===== config.mk =====
export PLATFORM = asap7
export DESIGN_NAME = logic_unit_seq
export DESIGN_NICKNAME = d
export VERILOG_FILES = /design/src/rtl/logic_unit_seq.sv
export SDC_FILE = /design/constraint.sdc
export NUM_CORES = 1
export LEC_CHECK = 0
export BUFFER_PORTS_ARGS = -buffer_cell BUFx2_ASAP7_75t_R
export CAP_MARGIN = 10
export CORE_MARGIN = 1
export CORE_UTILIZATION = 30
export CORNER = TC
export CTS_BUF_LIST = BUFx8_ASAP7_75t_R
export CTS_CLUSTER_SIZE = 40
export DETAILED_ROUTE_END_ITERATION = 10
export GPL_TIMING_DRIVEN = 0
export REMOVE_ABC_BUFFERS = 1
export SLEW_MARGIN = 20
export SYNTH_ARGS = -nofsm -noshare
export SYNTH_HDL_FRONTEND = slang
export SYNTH_SLANG_ARGS = --single-unit

===== constraint.sdc =====
# times in ps, capacitances in fF
create_clock -name clk -period 340 [get_ports clk]
set_input_delay 68 -clock clk [delete_from_list [all_inputs] [get_ports clk]]
set_output_delay 68 -clock clk [all_outputs]
set_load 0.5 [all_outputs]

===== src/rtl/logic_unit_seq.sv =====
// Sliced, registered bitwise logic unit with valid/ready handshakes on both sides.
// Optional zero/parity result flags are enabled by defining LOGIC_FLAGS_EN.
module logic_unit_seq #(
    parameter int unsigned WIDTH = 32,
    parameter int unsigned SLICE = 8
) (
    input  logic             clk,
    input  logic             rst,
    input  logic             in_valid,
    output logic             in_ready,
    input  logic [WIDTH-1:0] a,
    input  logic [WIDTH-1:0] b,
    input  logic [2:0]       op,
    output logic             out_valid,
    input  logic             out_ready,
    output logic [WIDTH-1:0] out
`ifdef LOGIC_FLAGS_EN
    ,
    output logic             zero,
    output logic             parity
`endif
);

    localparam int unsigned N  = WIDTH / SLICE;
    localparam int unsigned CW = (N > 1) ? $clog2(N) : 1;

    generate
        if ((WIDTH % SLICE) != 0) begin : g_bad_slice
            $error("logic_unit_seq: WIDTH must be a multiple of SLICE");
        end
    endgenerate

    typedef enum logic [1:0] {
        IDLE = 2'd0,
        RUN  = 2'd1,
        DONE = 2'd2
    } state_t;

    state_t                   state, state_nxt;
    logic [CW-1:0]            cnt, cnt_nxt;
    logic [N-1:0][SLICE-1:0]  a_q, a_nxt;
    logic [N-1:0][SLICE-1:0]  b_q, b_nxt;
    logic [N-1:0][SLICE-1:0]  res_q, res_nxt;
    logic [2:0]               op_q, op_nxt;
    logic                     out_valid_nxt;
    logic [SLICE-1:0]         slice_c;
    logic                     last_c;
`ifdef LOGIC_FLAGS_EN
    logic                     zero_q, zero_nxt;
    logic                     parity_q, parity_nxt;
`endif

    // One slice of the selected bitwise operation.
    function automatic logic [SLICE-1:0] slice_op(input logic [2:0] o,
                                                  input logic [SLICE-1:0] x,
                                                  input logic [SLICE-1:0] y);
        slice_op = '0;
        case (o)
            3'b000: slice_op = x & y;
            3'b001: slice_op = x | y;
            3'b010: slice_op = x ^ y;
            3'b011: slice_op = ~(x | y);
            3'b100: slice_op = ~(x & y);
            3'b101: slice_op = ~(x ^ y);
            3'b110: slice_op = x & ~y;
            3'b111: slice_op = ~x;
            default: slice_op = '0;
        endcase
    endfunction

    assign slice_c   = slice_op(op_q, a_q[cnt], b_q[cnt]);
    assign last_c    = (cnt == CW'(N - 1));
    assign in_ready  = (state == IDLE) && !rst;
    assign out       = res_q;
`ifdef LOGIC_FLAGS_EN
    assign zero      = zero_q;
    assign parity    = parity_q;
`endif

    // Next-state and datapath update.
    always_comb begin
        state_nxt     = state;
        cnt_nxt       = cnt;
        a_nxt         = a_q;
        b_nxt         = b_q;
        op_nxt        = op_q;
        res_nxt       = res_q;
        out_valid_nxt = out_valid;
`ifdef LOGIC_FLAGS_EN
        zero_nxt      = zero_q;
        parity_nxt    = parity_q;
`endif
        case (state)
            IDLE: begin
                if (in_valid) begin
                    a_nxt     = a;
                    b_nxt     = b;
                    op_nxt    = op;
                    res_nxt   = '0;
                    cnt_nxt   = '0;
                    state_nxt = RUN;
`ifdef LOGIC_FLAGS_EN
                    zero_nxt   = 1'b1;
                    parity_nxt = 1'b0;
`endif
                end
            end
            RUN: begin
                res_nxt[cnt] = slice_c;
`ifdef LOGIC_FLAGS_EN
                zero_nxt   = zero_q & (slice_c == '0);
                parity_nxt = parity_q ^ (^slice_c);
`endif
                if (last_c) begin
                    cnt_nxt       = '0;
                    out_valid_nxt = 1'b1;
                    state_nxt     = DONE;
                end else begin
                    cnt_nxt = cnt + CW'(1);
                end
            end
            DONE: begin
                if (out_ready) begin
                    out_valid_nxt = 1'b0;
                    state_nxt     = IDLE;
                end
            end
            default: state_nxt = IDLE;
        endcase
    end

    // State and datapath registers; reset discards any partial result.
    always_ff @(posedge clk) begin
        if (rst) begin
            state     <= IDLE;
            cnt       <= '0;
            a_q       <= '0;
            b_q       <= '0;
            op_q      <= '0;
            res_q     <= '0;
            out_valid <= 1'b0;
`ifdef LOGIC_FLAGS_EN
            zero_q    <= 1'b0;
            parity_q  <= 1'b0;
`endif
        end else begin
            state     <= state_nxt;
            cnt       <= cnt_nxt;
            a_q       <= a_nxt;
            b_q       <= b_nxt;
            op_q      <= op_nxt;
            res_q     <= res_nxt;
            out_valid <= out_valid_nxt;
`ifdef LOGIC_FLAGS_EN
            zero_q    <= zero_nxt;
            parity_q  <= parity_nxt;
`endif
        end
    end

endmodule


==> results of run 1 <==
area by class of cell:
type / instances / area, sq um / share of cell area, %
inverters: 58 / 3.106 / 3.064
clock buffers: 9 / 1.575 / 1.554
repair buffers: 128 / 11.31 / 11.16
flip-flops and latches: 104 / 30.37 / 29.96
multi-input cells: 433 / 50.53 / 49.86
well taps: 126 / 3.674 / 3.625
clock inverters: 7 / 0.7873 / 0.7768
layout by cell type, fill, tap and decap left out, types with 8 or more instances in the layout:
| master | Yosys | routed |
|---|---|---|
| OAI21x1 | 8 | 8 |
| INVx1 | 57 | 56 |
| AND2x2 | 20 | 20 |
| OR5x1 | 8 | 8 |
| OR3x1 | 45 | 44 |
| OA21x2 | 25 | 25 |
| DFFHQNx1 | 104 | 102 |
| AND5x2 | 8 | 8 |
| OAI22x1 | 40 | 40 |
| NOR2x1 | 9 | 9 |
| AOI211x1 | 16 | 16 |
| AO221x1 | 16 | 16 |
| BUFx2 | 49 | 104 |
| BUFx6f | 5 | 14 |
| OA211x2 | 83 | 83 |
| AO21x1 | 15 | 15 |
| OR2x2 | 22 | 22 |
| AO211x2 | 16 | 16 |
| AND4x1 | 10 | 10 |
| NAND2x1 | 76 | 76 |
| BUFx8 | 0 | 11 |
| OA22x2 | 8 | 8 |
per-layer routing:
layer	up-vias	track usage (%)	wire length [um]	part of all wire, %
M1	2550	-	-	-
M2	3456	16.10	912	45
M3	276	11.68	895	44
M4	56	2.157	145	7.1
M5	0	2.043	82	4.0
M6	0	0	0	0
M7	-	0	0	0
worst max path at each step:
stage	start	to	cells past startpoint	slack (ps)
6_report	op_q[1]$_SDFFE_PP0P_	out[28]$_SDFFE_PP0P_	6	10
3_3_place_gp	cnt[1]$_SDFFE_PP0P_	out[4]$_SDFFE_PP0P_	6	-310
2_1_floorplan	state[0]$_SDFFE_PP0P_	a_q[0]$_SDFFE_PP0P_	3	-203
5_1_grt	cnt[1]$_SDFFE_PP0P_	out[1]$_SDFFE_PP0P_	7	-0.4
4_1_cts	cnt[1]$_SDFFE_PP0P_	out[1]$_SDFFE_PP0P_	7	0.8
3_5_place_dp	cnt[1]$_SDFFE_PP0P_	out[4]$_SDFFE_PP0P_	7	-73
per-stage QoR:
step / total power, W / utilization, %
after CTS: 0.0008866 / 34.23
after global placement: 0.0006597 / 32.31
final: 0.0008839 / 34.59
after floorplan: 0.0006127 / -
after global routing: 0.0009108 / 34.59
after detailed placement: 0.0006578 / 33.19
cell families (layout without fill, tap and decap cells):
group	count (synthesis)	in the layout
AOI/OAI and AO/OA	230	230
buffers and inverters	126	202
DFF	104	104
and+or+nand+nor	203	203
tightest hold or removal path, delay by kind of cell:
family / cells / cell delay [ps]
simple gates: 1 / 17
buf+inv: 1 / 15
compound gates: 1 / 9
cells in the mapped netlist (11+ instances only):
master	n	area, sq um
BUFx3	11	0.9623
OA21x2	25	2.552
DFFHQNx1	104	30.33
OR3x1	45	3.937
AO211x2	16	3.732
NAND2x1	76	6.648
AOI211x1	16	2.799
OAI22x1	40	5.832
BUFx2	49	3.572
AO21x1	15	1.312
OR2x2	22	1.925
INVx1	57	2.493
AND2x2	20	1.750
OA211x2	83	9.681
AO221x1	16	2.333
flip-flops by register name, indices dropped and copies added, names as in the netlist:
register	cells
out_valid	1
out	32
op_q	3
a_q	32
cnt	2
state	2
b_q	32
power groups by stage:
stage          Combinational (W)  Sequential (W)  Clock, W
2_1_floorplan           0.000188        0.000425         0
3_3_place_gp            0.000231        0.000429         0
3_5_place_dp            0.000232        0.000426         0
4_1_cts                 0.000237        0.000409  0.000240
5_1_grt                 0.000252        0.000409  0.000249
6_report                0.000240        0.000408  0.000235
repair_timing:
action,4_1_cts,5_1_grt
gates cloned,0,2
setup endpoints to repair,32,32
resized for setup,7,4
setup buffers,4,4
pin swaps,3,1
hold buffers,0,0
==> flow_summary.json, run 1 <==
{
  "maxCapViolations": 0,
  "start_util_pct": 30.53,
  "critical-path-slowest-cell": "DFFHQNx1",
  "ant_nets": 0,
  "setup.worst_path.end_class": "flop",
  "max_stage_delay_ps": 72,
  "die_x_um": 19.27,
  "n_fill_cell": 1389,
  "post-place-ws_ps": -73.07,
  "clockBufferDepth": 2,
  "leakagePower_nw": 86.30,
  "cp_max_fo": 12,
  "cts_tree": "built",
  "rows": 63,
  "cts_sinks": 104,
  "finClkSkew_ps": 4.875,
  "p_sw_w": 0.0002764,
  "place_area_sq_um": 97.25,
  "wl_um": 2035,
  "synth_cells": 663,
  "reg2reg_to": "out[28]$_SDFFE_PP0P_",
  "hold_slack_ps": 35.09,
  "holdPathStages": 3,
  "synth-main-ff-cell": "DFFHQNx1",
  "p_clk_share_pct": 26.6,
  "worst_slew_pin_slew_ps": 173.1,
  "final_area_sq_um": 101.4,
  "area_growth_pct": 13.30,
  "reg2reg_depth": 6,
  "drive_above_1_share_pct": 44.93,
  "io_buffers": 104,
  "power.internal_w": 0.0006074,
  "crit_path_start_kind": "flop",
  "reg2reg_from": "op_q[1]$_SDFFE_PP0P_",
  "place_congestion": 0.5372,
  "crit_buf_inv": 1,
  "grt_max_degree": 40,
  "rrSetupSlack_ps": 10,
  "htreeDepth": 3,
  "worstPathRequired_ps": 389,
  "nets": 805,
  "routed-via-count": 6338,
  "syn_avg_cell_area_sq_um": 0.1349,
  "grt_pass1_wl_um": 3038,
  "n_antenna_cell": 0,
  "synth_compound_area_share_pct": 34.31,
  "hold_start": "out_ready",
  "placed_cells": 839,
  "crit_type": "flop to flop",
  "final.period_utilization_pct": 97.10,
  "drc": 0,
  "cts_root_buffer": "BUFx8",
  "clk_latency_ps": 58,
  "core-area_sq_um": 293.0,
  "outcome": "finished, final reports clean",
  "yosysWarnings": 1,
  "fmax_mhz": 3029,
  "min_to": "state[1]$_SDFFE_PP0P_",
  "numCtsBuffers": 9,
  "dr.pass1.iters": 4,
  "postLayoutSetupSlackWorst_ps": 9.843,
  "path_clk_slew_ps": 22,
  "crit_path_cell_trace": "INVx1 > OR3x1 > AO21x1 > AND4x1 > AND5x2 > OAI22x1",
  "min_path_type": "primary input to flop",
  "period_minus_slack_ps": 330.2,
  "powerDensity_nw_per_um2": 8720,
  "yosysSeqAreaShare_pct": 33.90,
  "peakVddDrop_uv": 2618,
  "p_seq_share_pct": 46.2,
  "drtIter0Drc": 194,
  "relSlewSlack_pct": 45.91,
  "path_delay_family": "simple AND/OR/NAND/NOR gates",
  "synth_area_sq_um": 89.46,
  "dp_hpwl_um": 1416,
  "drt-vias-per-instance": 7.327,
  "critPathArrivalTime_ps": 379,
  "stdcell_count": 865,
  "slew_violations": 0,
  "final_hold_viol_count": 0,
  "synthXorXnorAreaFrac_pct": 0,
  "gr-total-overflow": 0,
  "setup_tns_ps": 0,
  "synth_async_sr_flop_share_pct": 0,
  "ios": 105,
  "synth_fa_ha_area_share_pct": 0,
  "wl_per_cell_um": 2.353,
  "setup_viol": 0,
  "synth-seq-cells": 104,
  "die-area_sq_um": 371.3,
  "synth_cell_types": 27,
  "die_y_um": 19.27,
  "synth_comb_area_leader": "compound AO/OA/AOI/OAI gates",
  "comb_power_share_pct": 27.2,
  "synthSimpleGateAreaFrac_pct": 22.16,
  "grt.total_usage_pct": 6.505,
  "switching_share_pct": 31.27,
  "grt_pass1_vias": 5828
}
(Power assumes the default switching activity.)
==> inputs of run 2 (changes only) <==
- CTS_CLUSTER_DIAMETER: unset -> 30
- clock period: 340 -> 410 ps (I/O delays scaled with it)
==> flow_summary.json, run 2 (synthesis results as in run 1) <==
{
  "final_common_cell": "BUFx2",
  "maxCapViolations": 0,
  "grt_pass1_vias": 5790,
  "crit_type": "flop to flop",
  "critPathCapture": "out[4]$_SDFFE_PP0P_",
  "wl_um": 1967,
  "drc": 0,
  "seq_area_sq_um": 30.37,
  "htreeDepth": 3,
  "die-area_sq_um": 371.3,
  "ios": 105,
  "final_hold_viol_count": 0,
  "min_path_type": "primary input to flop",
  "wl_per_cell_um": 2.298,
  "crit_path_start_kind": "flop",
  "routed-via-count": 6246,
  "ant_nets": 0,
  "place_area_sq_um": 97.25,
  "io_buffers": 104,
  "setup_viol": 0,
  "path_clk_slew_ps": 21,
  "dr.pass1.iters": 4,
  "p_sw_w": 0.0002266,
  "rows": 63,
  "mostFrequentLayoutCells": "BUFx2, DFFHQNx1, OA211x2",
  "reg2reg_to": "out[4]$_SDFFE_PP0P_",
  "cts_sinks": 104,
  "die_x_um": 19.27,
  "drive_above_1_share_pct": 44.11,
  "worstPathRequired_ps": 452,
  "clk_latency_ps": 57,
  "period_minus_slack_ps": 392.4,
  "outcome": "finished, final reports clean",
  "critPathArrivalTime_ps": 434,
  "cts_tree": "built",
  "rsz0062_at_grt": "no",
  "n_fill_cell": 1388,
  "grt.total_usage_pct": 6.415,
  "ctsHoldBuffers": 0,
  "worst_slew_pin_slew_ps": 176.1,
  "peakVddDrop_uv": 2034,
  "switching_share_pct": 31.15,
  "wl_m3_um": 858,
  "core-area_sq_um": 293.0,
  "comb_power_share_pct": 26.5,
  "final.period_utilization_pct": 95.70,
  "clockBufferDepth": 2,
  "relSlewSlack_pct": 44.98,
  "numCtsBuffers": 9,
  "finClkSkew_ps": 3.873,
  "gr-total-overflow": 0,
  "multiInputGateArea_sq_um": 50.52,
  "reg2reg_depth": 6,
  "n_antenna_cell": 0,
  "cp_max_fo": 34,
  "power.internal_w": 0.0005008,
  "final_area_sq_um": 99.74,
  "cts_root_buffer": "BUFx8",
  "grt_max_degree": 40,
  "finish.utilization_pct": 34.04,
  "p_clk_share_pct": 26.7,
  "setup_tns_ps": 0,
  "reg2reg_from": "cnt[0]$_SDFFE_PP0P_",
  "m2_length_um": 869,
  "grt_pass1_wl_um": 3002,
  "rrSetupSlack_ps": 18,
  "drt-vias-per-instance": 7.297,
  "wl_m4_um": 157,
  "start_util_pct": 30.53,
  "dp_hpwl_um": 1416,
  "setup.worst_path.end_class": "flop",
  "place_congestion": 0.5372,
  "powerDensity_nw_per_um2": 7293,
  "p_seq_share_pct": 46.8,
  "nets": 796,
  "slew_violations": 0,
  "crit_path_start": "cnt[0]$_SDFFE_PP0P_",
  "fmax_mhz": 2549,
  "area_growth_pct": 11.49,
  "finalPower_w": 0.0007275,
  "die_y_um": 19.27,
  "leakagePower_nw": 83.68,
  "drtIter0Drc": 177
}
[run 2: changes by cell type in the layout (fill, tap and decap cells not counted)]
cell,before,now
BUFx6f,14,11
INVx3,1,2
OR3x2,1,0
BUFx3,5,1
OR3x1,44,45
CKINVDCx5p33,2,1
BUFx8,11,9
INVx5,0,1
CKINVDCx8,1,0
[run 2: per-layer routing]
metal	track usage (%)	share of wire (%)	vias to the layer above
M5	2.054	4.2	0
M3	11.53	44	275
M2	15.79	44	3382
M7	0	0	-
M4	2.157	8.0	57
M1	-	-	2532
M6	0	0	0
[run 2: repair_timing]
item,in CTS,in global routing
setup endpoints to repair,32,23
resized for setup,2,1
setup buffers,0,1
[run 2: power groups by stage]
stage | Combinational [W] | Sequential, W | Clock (W)
floorplan | 0.000156 | 0.000352 | 0
global placement | 0.000192 | 0.000356 | 0
detailed placement | 0.000193 | 0.000353 | 0
CTS | 0.000193 | 0.000341 | 0.000199
global route | 0.000202 | 0.000342 | 0.000206
finish | 0.000193 | 0.000340 | 0.000194
[run 2: how the worst min path moves through the flow]
stage / depth (start not counted) / end / start
3_3_place_gp: 1 / out[7]$_SDFFE_PP0P_ / out[7]$_SDFFE_PP0P_
6_report: 3 / state[1]$_SDFFE_PP0P_ / out_ready
4_1_cts: 3 / state[1]$_SDFFE_PP0P_ / out_ready
2_1_floorplan: 1 / out[0]$_SDFFE_PP0P_ / out[0]$_SDFFE_PP0P_
5_1_grt: 3 / state[1]$_SDFFE_PP0P_ / out_ready
3_5_place_dp: 1 / out[18]$_SDFFE_PP0P_ / out[18]$_SDFFE_PP0P_
[run 2: final cells by class]
type                       count  share of cell area, %
clock buffer                   9                  1.579
clock inverter                 7                 0.7894
inverter                      58                  2.646
multi-input combinational    433                  50.65
sequential                   104                  30.45
tap                          126                  3.684
timing repair buffer         119                  10.20
[run 2: worst max-delay path, stage by stage, from the launching register on]
cell      delay (ps)
DFFHQNx3         115
INVx5             63
AOI211x1          52
OR5x1             54
OA21x2            20
AND5x2            32
OAI22x1           19
[run 2: stage by stage]
step | cells | hold slack (ps) | setup WS (ps)
6_report | 856 | 50.63 | 17.65
5_1_grt | 856 | 47.60 | 6.190
4_1_cts | 855 | 48.86 | 10.94
3_5_place_dp | 839 | 52.84 | -3.067
3_3_place_gp | 825 | 52.41 | -246.5
2_1_floorplan | 595 | 51.06 | -135.5
